**src/rtl/serial_adder.sv**
```systemverilog
// serial_adder
//   Bit-serial adder: computes (a + b + cin) over WIDTH clock cycles, LSB
//   first, using one full-adder cell and a registered carry. Operands are
//   captured into shift registers on the accepting edge, so later changes on
//   a/b/cin do not disturb the running addition. The result is built in a
//   working shift register and copied to the sum/cout output registers on the
//   final RUN cycle, so sum/cout hold the previous result until the next done.
//
// Ports
//   clk    in   rising-edge clock
//   rst_n  in   asynchronous active-low reset
//   start  in   request an addition; accepted in IDLE or in the DONE cycle
//   a, b   in   WIDTH-bit operands, captured on the accepting edge
//   cin    in   carry-in, captured on the accepting edge
//   busy   out  high while the addition runs (registered)
//   done   out  one-cycle pulse when sum/cout are valid (registered)
//   sum    out  (a + b + cin) mod 2^WIDTH (registered)
//   cout   out  carry out of bit WIDTH-1 (registered)
module serial_adder #(
  parameter int WIDTH = 8
) (
  input  logic             clk,
  input  logic             rst_n,
  input  logic             start,
  input  logic [WIDTH-1:0] a,
  input  logic [WIDTH-1:0] b,
  input  logic             cin,
  output logic             busy,
  output logic             done,
  output logic [WIDTH-1:0] sum,
  output logic             cout
);

  localparam int CW = $clog2(WIDTH + 1);

  typedef enum logic [1:0] {
    S_IDLE = 2'd0,
    S_RUN  = 2'd1,
    S_DONE = 2'd2
  } state_t;

  state_t           state;
  state_t           next_state;
  logic             busy_next;
  logic             done_next;

  logic [WIDTH-1:0] a_sh;
  logic [WIDTH-1:0] b_sh;
  logic [WIDTH-1:0] acc;
  logic [WIDTH-1:0] acc_next;
  logic             carry;
  logic [CW-1:0]    cnt;

  logic             accept;
  logic             last;
  logic             bit_sum;
  logic             carry_next;

  // A start is only honoured when no addition is in flight.
  assign accept     = start && ((state == S_IDLE) || (state == S_DONE));
  assign last       = (cnt == CW'(1));

  // Single full-adder cell.
  assign bit_sum    = a_sh[0] ^ b_sh[0] ^ carry;
  assign carry_next = (a_sh[0] & b_sh[0]) | (b_sh[0] & carry) | (a_sh[0] & carry);

  // New sum bit enters at the MSB; after WIDTH shifts bit 0 sits at the LSB.
  if (WIDTH == 1) begin : g_acc_one
    assign acc_next = bit_sum;
  end else begin : g_acc_multi
    assign acc_next = {bit_sum, acc[WIDTH-1:1]};
  end

  // State register; busy/done are registered alongside it from the next state.
  always_ff @(posedge clk or negedge rst_n) begin
    if (!rst_n) begin
      state <= S_IDLE;
      busy  <= 1'b0;
      done  <= 1'b0;
    end else begin
      state <= next_state;
      busy  <= busy_next;
      done  <= done_next;
    end
  end

  // Next-state logic.
  always_comb begin
    next_state = S_IDLE;
    case (state)
      S_IDLE: begin
        if (accept) next_state = S_RUN;
        else        next_state = S_IDLE;
      end
      S_RUN: begin
        if (last) next_state = S_DONE;
        else      next_state = S_RUN;
      end
      S_DONE: begin
        if (accept) next_state = S_RUN;
        else        next_state = S_IDLE;
      end
      default: next_state = S_IDLE;
    endcase
  end

  // Output decode from the next state, so the flops show the state being entered.
  always_comb begin
    busy_next = 1'b0;
    done_next = 1'b0;
    case (next_state)
      S_RUN:   busy_next = 1'b1;
      S_DONE:  done_next = 1'b1;
      default: begin
        busy_next = 1'b0;
        done_next = 1'b0;
      end
    endcase
  end

  // Datapath: operand capture, serial shifting, and result hand-off on the last bit.
  always_ff @(posedge clk or negedge rst_n) begin
    if (!rst_n) begin
      a_sh  <= '0;
      b_sh  <= '0;
      acc   <= '0;
      carry <= 1'b0;
      cnt   <= '0;
      sum   <= '0;
      cout  <= 1'b0;
    end else if (accept) begin
      a_sh  <= a;
      b_sh  <= b;
      carry <= cin;
      acc   <= '0;
      cnt   <= CW'(WIDTH);
    end else if (state == S_RUN) begin
      a_sh  <= a_sh >> 1'b1;
      b_sh  <= b_sh >> 1'b1;
      carry <= carry_next;
      acc   <= acc_next;
      cnt   <= cnt - CW'(1);
      if (last) begin
        sum  <= acc_next;
        cout <= carry_next;
      end else begin
        sum  <= sum;
        cout <= cout;
      end
    end else begin
      a_sh  <= a_sh;
      b_sh  <= b_sh;
      carry <= carry;
      acc   <= acc;
      cnt   <= cnt;
    end
  end

endmodule
```
**config.mk**
```make
export PLATFORM = asap7
export DESIGN_NAME = serial_adder
export DESIGN_NICKNAME = d
export VERILOG_FILES = /design/src/rtl/serial_adder.sv
export SDC_FILE = /design/constraint.sdc
export NUM_CORES = 1
export LEC_CHECK = 0
export BUFFER_PORTS_ARGS = -buffer_cell BUFx2_ASAP7_75t_R
export CELL_PAD_IN_SITES_DETAIL_PLACEMENT = 0
export CELL_PAD_IN_SITES_GLOBAL_PLACEMENT = 1
export CORE_MARGIN = 1.2
export CORE_UTILIZATION = 45
export CORNER = WC
export DETAILED_ROUTE_END_ITERATION = 7
export PLACE_DENSITY = 0.78
export SLEW_MARGIN = 15
export SYNTH_ARGS = -nofsm -noshare
export SYNTH_HDL_FRONTEND = slang
export SYNTH_SLANG_ARGS = --single-unit
```
**constraint.sdc**
```tcl
# times in ps, capacitances in fF
create_clock -name clk -period 510 [get_ports clk]
set_input_delay 127.5 -clock clk [delete_from_list [all_inputs] [get_ports clk]]
set_output_delay 127.5 -clock clk [all_outputs]
set_load 5 [all_outputs]
```
# Yosys cells after proc, flatten, opt, wreduce, memory -nomap -nowiden
# Cells that the tools add are included.
# Widths: inputs -> output; s select.
[classes]
shift = 0
n_mux = 15
eq_ne = 5
n_lt_le_gt_ge = 0
addsub = 1
reduce_logical = 6
div_mod_pow = 0
bitwise = 8
mul = 0
[ops]
columns = ["operator", "n"]
rows = [
  ["$mux 8", 6],
  ["$mux 4", 2],
  ["$mux 1", 5],
  ["$eq 2x1->1 const B", 2],
  ["$eq 2x2->1 const B", 2],
  ["$eq 4x1->1 const B", 1],
  ["$pmux 2 s2", 1],
  ["$sub 4x1->4 const B", 1],
  ["$and 1x1->1", 3],
  ["$reduce_and 3->1", 1],
  ["$logic_not 2->1", 1],
  ["$mux 2", 1],
  ["$or 1x1->1", 2],
  ["$reduce_bool 2->1", 1],
  ["$reduce_or 2->1", 1],
  ["$xor 1x1->1", 2],
  ["$logic_and 1x1->1", 1],
  ["$logic_or 1x1->1", 1],
  ["$not 1->1", 1],
]
[totals]
mem_count = 0
ramBits = 0
latchBits = 0
output_inout_bits = 11
mem_bits_ro = 0
register_bits = 42
in_bits = 20

# Logic depth before layout (Yosys ltp)
# Gate-level depths: netlist of the first run.
[logic_depth]
ltp_word = 7
depth_mapped = 6
depth_no_buf = 4

# Least setup slack after synthesis of the first run
# Ideal clock, no wire load.
[synth_path]
kind = "register -> register"
start = "register, netlist name done"
end = "register acc[2]"
synth_period_minus_slack_ps = 331.7
n_path_buf = 2
path_slack_ps = 178.3
stages_incl_launch_ff = 5
t_arrival_ps = 290.5
path_cell_list = "DFFASRHQNx1 BUFx2 AO21x1 BUFx2 OAI22x1"
[synth_rtl]
columns = ["item", "line_no", "source"]
rows = [
  ["to (signal assigned)", "141", "acc <= acc_next;"],
  ["to (decl)", "49", "logic [WIDTH-1:0] acc;"],
]

# Worst setup path in the final report of the first run
[layout_path]
start = "register done"
end = "output done"
[layout_rtl]
columns = ["item", "line_no", "source"]
rows = [
  ["from (decl)", "29", "output logic done,"],
  ["from (signal assigned)", "83", "done <= done_next;"],
]
# No word-level cell between the ends.

==> results.sh, run 1 <==
export IMPL_slew_violations=0
export IMPL_wl_um=449
export IMPL_die_h_um=10.1
export IMPL_worstMarginPinSlew_ps=188
export IMPL_dr_total_vias=1690
export IMPL_grt_start_max_net_pins=40
export IMPL_start_kind="flop"
export IMPL_ioPinCount=31
export IMPL_syn_area_per_cell_um2=0.171
export IMPL_fin_setup_tns_ps=0
export IMPL_finalHoldViolations=0
export IMPL_n_antenna_cell=0
export IMPL_fp_coreArea_um2=58.0
export IMPL_slew_headroom=0.414
export IMPL_detailed_place_area_um2=31.1
export IMPL_cp_arrival_ps=349
export IMPL_ys_types=28
export IMPL_m2_length_um=173
export IMPL_synth_area_leaders="DFFASRHQNx1 55%, AO221x2 5.4%, OAI22x1 3.8%"
export IMPL_post_cts_setup_buffers=0
export IMPL_numPortBuffers=30
export IMPL_htreeDepth=2
export IMPL_wl_m4_um=46
export IMPL_cp_data_required_time_ps=383
export IMPL_cts_hold_buf=0
export IMPL_final_nets=247
export IMPL_fin_crit_sh=0.935
export IMPL_rr_endpoint="a_sh[5]$_DFFE_PN0P_"
export IMPL_insertion_delay_ps=80
export IMPL_cts_buffer_depth=2
export IMPL_clock_sinks=39
export IMPL_wl_m3_um=209
export IMPL_syn2layout_area_growth_pct=20.2
export IMPL_fp_row_count=28
export IMPL_grt_pass1_wl_um=732
export IMPL_die_area_um2=103
export IMPL_drc_errors=0
export IMPL_cellLeakagePower_uw=0.260
export IMPL_r2r_slack_ps=104
export IMPL_ant_nets=0
export IMPL_grt_pass1_vias=1585
export IMPL_drt_initial_drc_count=20
export IMPL_netlist_instances=158
export IMPL_grt_ovfl_total=0
export IMPL_rsz0062_at_grt="false"
export IMPL_clk_pin_slew_worst_paths_ps=58
export IMPL_post_dp_hpwl_um=322
export IMPL_start_util=0.465
export IMPL_numCtsBuffers=5
export IMPL_fin_crit_ps=477
export IMPL_gp_congestion=0.543
export IMPL_ys_seq_area_frac=0.548
export IMPL_hold_class="in2async"
export IMPL_drive_above_1_share=0.317
export IMPL_netlist_area_leader_share=0.548
export IMPL_via_per_inst=5.97
export IMPL_netlist_top_cell_by_area="DFFASRHQNx1"
export IMPL_cp_max_fo=13
export IMPL_netlist_area_um2=27.0
export IMPL_ys_warn_count=1
export IMPL_outcome="finished, final reports clean"
export IMPL_cellPowerDensity_mw_per_mm2=10800
export IMPL_fin_worst_skew_ps=8.98
export IMPL_die_w_um=10.1
export IMPL_postLayoutCoreUtil=0.559
export IMPL_cts_tree="built"
export IMPL_drv_cap=0
export IMPL_ys_ff_latch=39
export IMPL_r2r_start="done$_DFF_PN0_"
export IMPL_ir_drop_uv=2150
export IMPL_setup_viol=0
export IMPL_finalWorstSetupSlack_ps=33.2
export IMPL_crit_type="reg2out"
export IMPL_fillers=317
export IMPL_drt_pass1_iter_count=4
export IMPL_timing_fmax_mhz=2100
export IMPL_fin_area_um2=32.4
export IMPL_routedWlPerCell_um=1.59
export IMPL_postCtsResizedCells=0
export IMPL_pre_cts_ws_ps=117
export IMPL_r2r_cells=3
export IMPL_setup_worst_path_end_class="output pin"
export IMPL_ctsRootBufferMaster="BUFx2"
export IMPL_grt_usage=0.0563
==> stage by stage <==
step	power, uW	hold WS [ps]	instances
CTS	351	67.0	281
floorplan	297	83.4	196
global placement	306	88.4	273
finish	349	33.7	283
detailed placement	308	90.9	273
global route	364	24.3	283
==> layer usage <==
metal,track usage,up-vias,share of wire
M7,0,-,0
M6,0,0,0
M5,0.0197,0,0.045
M4,0.0262,20,0.10
M3,0.107,96,0.47
M2,0.124,944,0.39
M1,-,630,-
==> flip-flops by register name (all words and copies together), names as in the netlist <==
name,flops
cnt,4
a_sh,8
b_sh,8
acc,7
done,1
busy,1
cout,1
carry,1
sum,8
==> cells in the final DEF (no fill, tap or decap), types with 7 or more instances in the layout <==
| cell type | Yosys | routed |
|---|---|---|
| AO21x1 | 8 | 8 |
| AND3x1 | 8 | 8 |
| NAND2x1 | 10 | 10 |
| INVx1 | 22 | 22 |
| AO221x2 | 9 | 9 |
| DFFASRHQNx1 | 39 | 39 |
| OA21x2 | 9 | 9 |
| BUFx2 | 6 | 38 |
| OAI22x1 | 7 | 7 |
| TIEHIx1 | 1 | 39 |
==> worst max-delay path by stage <==
stage,slack [ps],startpoint,cells after the start,to
after floorplan,178,done$_DFF_PN0_,4,acc[2]$_DFFE_PN0P_
after global placement,119,done$_DFF_PN0_,3,a_sh[5]$_DFFE_PN0P_
after detailed placement,117,done$_DFF_PN0_,3,b_sh[0]$_DFFE_PN0P_
after CTS,31,done$_DFF_PN0_,2,done
after global routing,16,done$_DFF_PN0_,2,done
final,33,done$_DFF_PN0_,2,done
==> worst max-delay path, stage by stage, from the launching register on <==
cell and delay, ps:
DFFASRHQNx1 176, INVx4 38, BUFx2 53
==> where the power goes <==
part           total (uW)  switching (uW)  internal (uW)  leakage, uW
registers             143            23.9            119       0.0931
logic                 163            86.6           76.3        0.153
clock network        43.2            23.1           20.1       0.0133
==> logic make-up (layout without fill, tap and decap cells) <==
family | count (synthesis) | after routing | share of synthesized area
other | 1 | 39 | 0.00162
flip-flops | 39 | 39 | 0.548
adder cells (fa/ha/maj) | 1 | 1 | 0.00757
AND/OR/NAND/NOR | 33 | 33 | 0.120
buffers and inverters | 36 | 67 | 0.101
AO/OA/AOI/OAI | 48 | 48 | 0.222
==> cell usage after synthesis (all sizes together) <==
master / number
AND3: 8
INV: 24
OAI21: 6
OA211: 3
AO21: 9
OA21: 9
AND2: 3
TIEHI: 1
AO32: 2
AOI211: 3
DFFASRHQN: 39
NAND2: 11
OAI22: 7
AO221: 9
AND5: 1
FA: 1
NOR2: 6
AND4: 1
OR3: 3
BUF: 12
==> area by class of cell <==
type | count | area [um^2] | share of cell area
Clock inverter | 1 | 0.0729 | 0.00225
Tap cell | 56 | 1.63 | 0.0504
Tie cell | 39 | 1.71 | 0.0527
Sequential cell | 39 | 14.8 | 0.456
Timing Repair Buffer | 35 | 2.84 | 0.0878
Multi-Input combinational cell | 82 | 9.42 | 0.291
Inverter | 24 | 1.20 | 0.0369
Clock buffer | 7 | 0.744 | 0.0230
No activity file was read; power rests on OpenSTA's default activity.
==> run 2: changes to the inputs <==
--- a/config.mk
+++ b/config.mk
@@ -11,6 +11,7 @@
 export CORE_MARGIN = 1.2
 export CORE_UTILIZATION = 45
 export CORNER = WC
+export CTS_BUF_LIST = BUFx16f_ASAP7_75t_R
 export DETAILED_ROUTE_END_ITERATION = 7
 export PLACE_DENSITY = 0.78
 export SLEW_MARGIN = 15
==> results.sh, run 2 (synthesis gave the netlist of run 1 again) <==
export IMPL_die_area_um2=103
export IMPL_gp_congestion=0.543
export IMPL_htreeDepth=2
export IMPL_start_kind="flop"
export IMPL_clk_pin_slew_worst_paths_ps=15
export IMPL_ir_drop_uv=4100
export IMPL_drt_pass1_iter_count=2
export IMPL_postLayoutCoreUtil=0.576
export IMPL_syn2layout_area_growth_pct=23.8
export IMPL_fin_setup_tns_ps=0
export IMPL_fin_worst_skew_ps=3.14
export IMPL_drt_initial_drc_count=22
export IMPL_drc_errors=0
export IMPL_cellLeakagePower_uw=0.284
export IMPL_finalHoldViolations=0
export IMPL_grt_ovfl_total=0
export IMPL_dp_cells=273
export IMPL_numPortBuffers=30
export IMPL_clock_sinks=39
export IMPL_finalNonFillerCells=283
export IMPL_grt_start_max_net_pins=40
export IMPL_slew_violations=0
export IMPL_grt_pass1_vias=1565
export IMPL_dr_total_vias=1697
export IMPL_drive_above_1_share=0.317
export IMPL_hold_class="in2async"
export IMPL_setup_worst_path_end_class="output pin"
export IMPL_fin_total_pwr_uw=390
export IMPL_fillers=319
export IMPL_n_antenna_cell=0
export IMPL_drv_cap=0
export IMPL_ioPinCount=31
export IMPL_reg_top3="a_sh x8, b_sh x8, sum x8"
export IMPL_timing_fmax_mhz=2280
export IMPL_worstMarginPinSlew_ps=189
export IMPL_cp_data_required_time_ps=383
export IMPL_numCtsBuffers=5
export IMPL_outcome="finished, final reports clean"
export IMPL_die_w_um=10.1
export IMPL_fin_crit_sh=0.861
export IMPL_cp_arrival_ps=312
export IMPL_crit_type="reg2out"
export IMPL_cts_hold_buf=0
export IMPL_insertion_delay_ps=55
export IMPL_routedWlPerCell_um=1.58
export IMPL_cellPowerDensity_mw_per_mm2=11700
export IMPL_post_cts_setup_buffers=0
export IMPL_start_util=0.465
export IMPL_post_dp_hpwl_um=322
export IMPL_fp_row_count=28
export IMPL_postCtsResizedCells=0
export IMPL_fp_coreArea_um2=58.0
export IMPL_grt_pass1_wl_um=729
export IMPL_use_m4=0.0274
export IMPL_regArea_um2=14.8
export IMPL_cts_tree="built"
export IMPL_use_m2=0.125
export IMPL_via_per_inst=6.00
export IMPL_ant_nets=0
export IMPL_multi_input_area_um2=9.42
export IMPL_die_h_um=10.1
export IMPL_final_cell_mix="39 x DFFASRHQNx1, 39 x TIEHIx1, 33 x BUFx2, 22 x INVx1, 10 x NAND2x1"
export IMPL_grt_busiest_layer="M2"
export IMPL_wl_um=448
export IMPL_rsz0062_at_grt="false"
export IMPL_slew_headroom=0.411
export IMPL_setup_viol=0
export IMPL_final_nets=247
export IMPL_fin_crit_ps=439
export IMPL_use_m3=0.105
export IMPL_grt_usage=0.0560
export IMPL_ctsRootBufferMaster="BUFx16f"
export IMPL_cts_buffer_depth=2
export IMPL_cp_max_fo=13
## run 2: worst max-delay path, stage by stage (launching register included)
cell and delay (ps):
DFFASRHQNx1 163, INVx4 38, BUFx2 53
## run 2: where the power goes
group / leakage, uW / switching, uW / internal, uW / total (uW)
sequential: 0.0931 / 23.8 / 120 / 144
combinational: 0.153 / 86.7 / 76.3 / 163
clock: 0.0378 / 28.2 / 54.2 / 82.4
## run 2: layout make-up
class | count | share of cell area
sequential | 39 | 0.443
tap | 56 | 0.0489
timing repair buffer | 35 | 0.0852
tie | 39 | 0.0511
inverter | 24 | 0.0358
clock inverter | 3 | 0.00568
multi-input combinational | 82 | 0.282
clock buffer | 5 | 0.0481
## run 2: worst paths after layout
path	from	to	slack, ps	depth (start not counted)
worst max-delay path	done$_DFF_PN0_	done	71	2
worst min-delay path	rst_n	sum[4]$_DFFE_PN0P_	74	1
worst max register to register	done$_DFF_PN0_	a_sh[5]$_DFFE_PN0P_	111	3
worst min register to register	cnt[0]$_DFFE_PN0P_	cnt[0]$_DFFE_PN0P_	89	1
max in group asynchronous	rst_n	a_sh[7]$_DFFE_PN0P_	315	3
min in group clk	cnt[0]$_DFFE_PN0P_	cnt[0]$_DFFE_PN0P_	89	1
## run 2: per-layer routing
layer  up-vias  wire length, um
M4          20               44
M6           0                0
M1         630                -
M7           -                0
M5           0               19
M3          84              208
M2         963              176
## run 2: per-stage QoR
stage / worst slack, ps / cell area [um^2] / hold slack [ps]
5_1_grt: 61.4 / 33.4 / 71.2
4_1_cts: 71.6 / 32.9 / 90.8
2_1_floorplan: 178 / 28.6 / 83.4
3_5_place_dp: 117 / 31.1 / 90.9
3_3_place_gp: 119 / 31.1 / 88.4
6_report: 71.0 / 33.4 / 73.8
==> run 3: changes to the inputs <==
--- a/config.mk
+++ b/config.mk
@@ -13,7 +13,7 @@
 export CORNER = WC
 export CTS_BUF_LIST = BUFx16f_ASAP7_75t_R
 export DETAILED_ROUTE_END_ITERATION = 7
-export PLACE_DENSITY = 0.78
+export PLACE_DENSITY_LB_ADDON = 0.1
 export SLEW_MARGIN = 15
 export SYNTH_ARGS = -nofsm -noshare
 export SYNTH_HDL_FRONTEND = slang
==> results.sh, run 3 (synthesis gave the netlist of run 1 again) <==
export IMPL_final_nets=247
export IMPL_htreeDepth=2
export IMPL_cts_buffer_depth=2
export IMPL_setup_viol=0
export IMPL_drt_initial_drc_count=43
export IMPL_fillers=290
export IMPL_grt_pass1_wl_um=764
export IMPL_m2_length_um=185
export IMPL_fin_worst_skew_ps=2.78
export IMPL_crit_type="reg2out"
export IMPL_drive_above_1_share=0.308
export IMPL_postCtsResizedCells=0
export IMPL_fin_area_um2=33.3
export IMPL_ant_nets=0
export IMPL_postLayoutCoreUtil=0.574
export IMPL_cellPowerDensity_mw_per_mm2=11700
export IMPL_wl_um=472
export IMPL_ctsRootBufferMaster="BUFx16f"
export IMPL_cellLeakagePower_uw=0.282
export IMPL_cts_tree="built"
export IMPL_outcome="finished, final reports clean"
export IMPL_hold_class="in2async"
export IMPL_finalHoldViolations=0
export IMPL_fp_row_count=28
export IMPL_insertion_delay_ps=55
export IMPL_cp_max_fo=13
export IMPL_timing_fmax_mhz=2290
export IMPL_ir_drop_uv=3260
export IMPL_die_w_um=10.1
export IMPL_drc_errors=0
export IMPL_detailed_place_area_um2=31.1
export IMPL_worstMarginPinSlew_ps=176
export IMPL_grt_pass1_vias=1641
export IMPL_reg_top3="a_sh x8, b_sh x8, sum x8"
export IMPL_fin_crit_ps=437
export IMPL_grt_usage=0.0590
export IMPL_die_h_um=10.1
export IMPL_ioPinCount=31
export IMPL_routedWlPerCell_um=1.67
export IMPL_post_dp_hpwl_um=342
export IMPL_combinationalPowerShare=0.419
export IMPL_pwr_share_seq=0.373
export IMPL_switching_share=0.357
export IMPL_post_cts_setup_buffers=0
export IMPL_cp_arrival_ps=310
export IMPL_wl_m4_um=38
export IMPL_clock_sinks=39
export IMPL_gp_congestion=0.550
export IMPL_die_area_um2=103
export IMPL_clkPwrFrac=0.208
export IMPL_via_per_inst=6.02
export IMPL_p_int_uw=250
export IMPL_start_util=0.465
export IMPL_cp_data_required_time_ps=383
export IMPL_drt_pass1_iter_count=4
export IMPL_dp_cells=273
export IMPL_switching_power_uw=139
export IMPL_drv_cap=0
export IMPL_setup_worst_path_end_class="output pin"
export IMPL_final_cell_mix="39 x DFFASRHQNx1, 39 x TIEHIx1, 33 x BUFx2, 24 x INVx1, 10 x NAND2x1"
export IMPL_fp_coreArea_um2=58.0
export IMPL_grt_ovfl_total=0
export IMPL_fin_crit_sh=0.857
export IMPL_start_kind="flop"
export IMPL_finalNonFillerCells=283
export IMPL_rsz0062_at_grt="false"
export IMPL_numPortBuffers=30
export IMPL_fin_setup_tns_ps=0
export IMPL_grt_start_max_net_pins=40
export IMPL_syn2layout_area_growth_pct=23.4
export IMPL_dr_total_vias=1704
export IMPL_numCtsBuffers=5
export IMPL_slew_violations=0
export IMPL_wl_m3_um=222
export IMPL_slew_headroom=0.451
export IMPL_cts_hold_buf=0
export IMPL_top_layer="M5"
export IMPL_n_antenna_cell=0
export IMPL_clk_pin_slew_worst_paths_ps=15
## run 3: cell types whose count changed in the layout (fill, tap and decap cells not counted)
| cell | previous run | this run |
|---|---|---|
| INVx1 | 22 | 24 |
| BUFx10 | 1 | 0 |
| BUFx6f | 0 | 1 |
| INVx2 | 2 | 1 |
| INVx3 | 1 | 0 |
## run 3: final timing paths
path	from	endpoint	slack (ps)	cells after the start
max in group asynchronous	rst_n	cnt[1]$_DFFE_PN0P_	340	2
min	rst_n	b_sh[3]$_DFFE_PN0P_	80	1
max	busy$_DFF_PN0_	busy	73	2
max reg2reg	busy$_DFF_PN0_	carry$_DFFE_PN0P_	107	4
min reg2reg	acc[1]$_DFFE_PN0P_	acc[1]$_DFFE_PN0P_	89	1
min in group clk	acc[1]$_DFFE_PN0P_	acc[1]$_DFFE_PN0P_	89	1
## run 3: cell type report
class                      count  area (um^2)  area share
sequential                    39         14.8       0.444
clock buffer                   5         1.60      0.0482
multi-input combinational     82         9.42       0.283
clock inverter                 3        0.146     0.00438
inverter                      24         1.20      0.0359
timing repair buffer          35         2.78      0.0837
tap                           56         1.63      0.0491
tie                           39         1.71      0.0513
## run 3: power by group through the flow
| stage | sequential (uW) | combinational [uW] | clock, uW |
|---|---|---|---|
| 6_report | 145 | 163 | 81.0 |
| 2_1_floorplan | 140 | 157 | 0 |
| 5_1_grt | 148 | 172 | 83.9 |
| 3_3_place_gp | 146 | 161 | 0 |
| 4_1_cts | 146 | 163 | 81.8 |
| 3_5_place_dp | 147 | 162 | 0 |
## run 3: per-stage QoR
step           hold slack, ps  total power, uW  worst slack [ps]
2_1_floorplan            83.4              297               178
3_3_place_gp             88.1              306               116
3_5_place_dp             88.1              309               111
4_1_cts                  89.0              390              71.4
5_1_grt                  79.9              404              64.4
6_report                 79.9              389              72.8
## run 3: layer usage
metal / up-vias / GRT usage
M6: 0 / 0
M5: 0 / 0.0260
M2: 956 / 0.132
M3: 95 / 0.113
M4: 23 / 0.0185
M1: 630 / -
M7: - / 0
## run 3: critical path: stages, from the launching register on
cell	delay [ps]
DFFASRHQNx1	156
INVx8	41
BUFx2	55
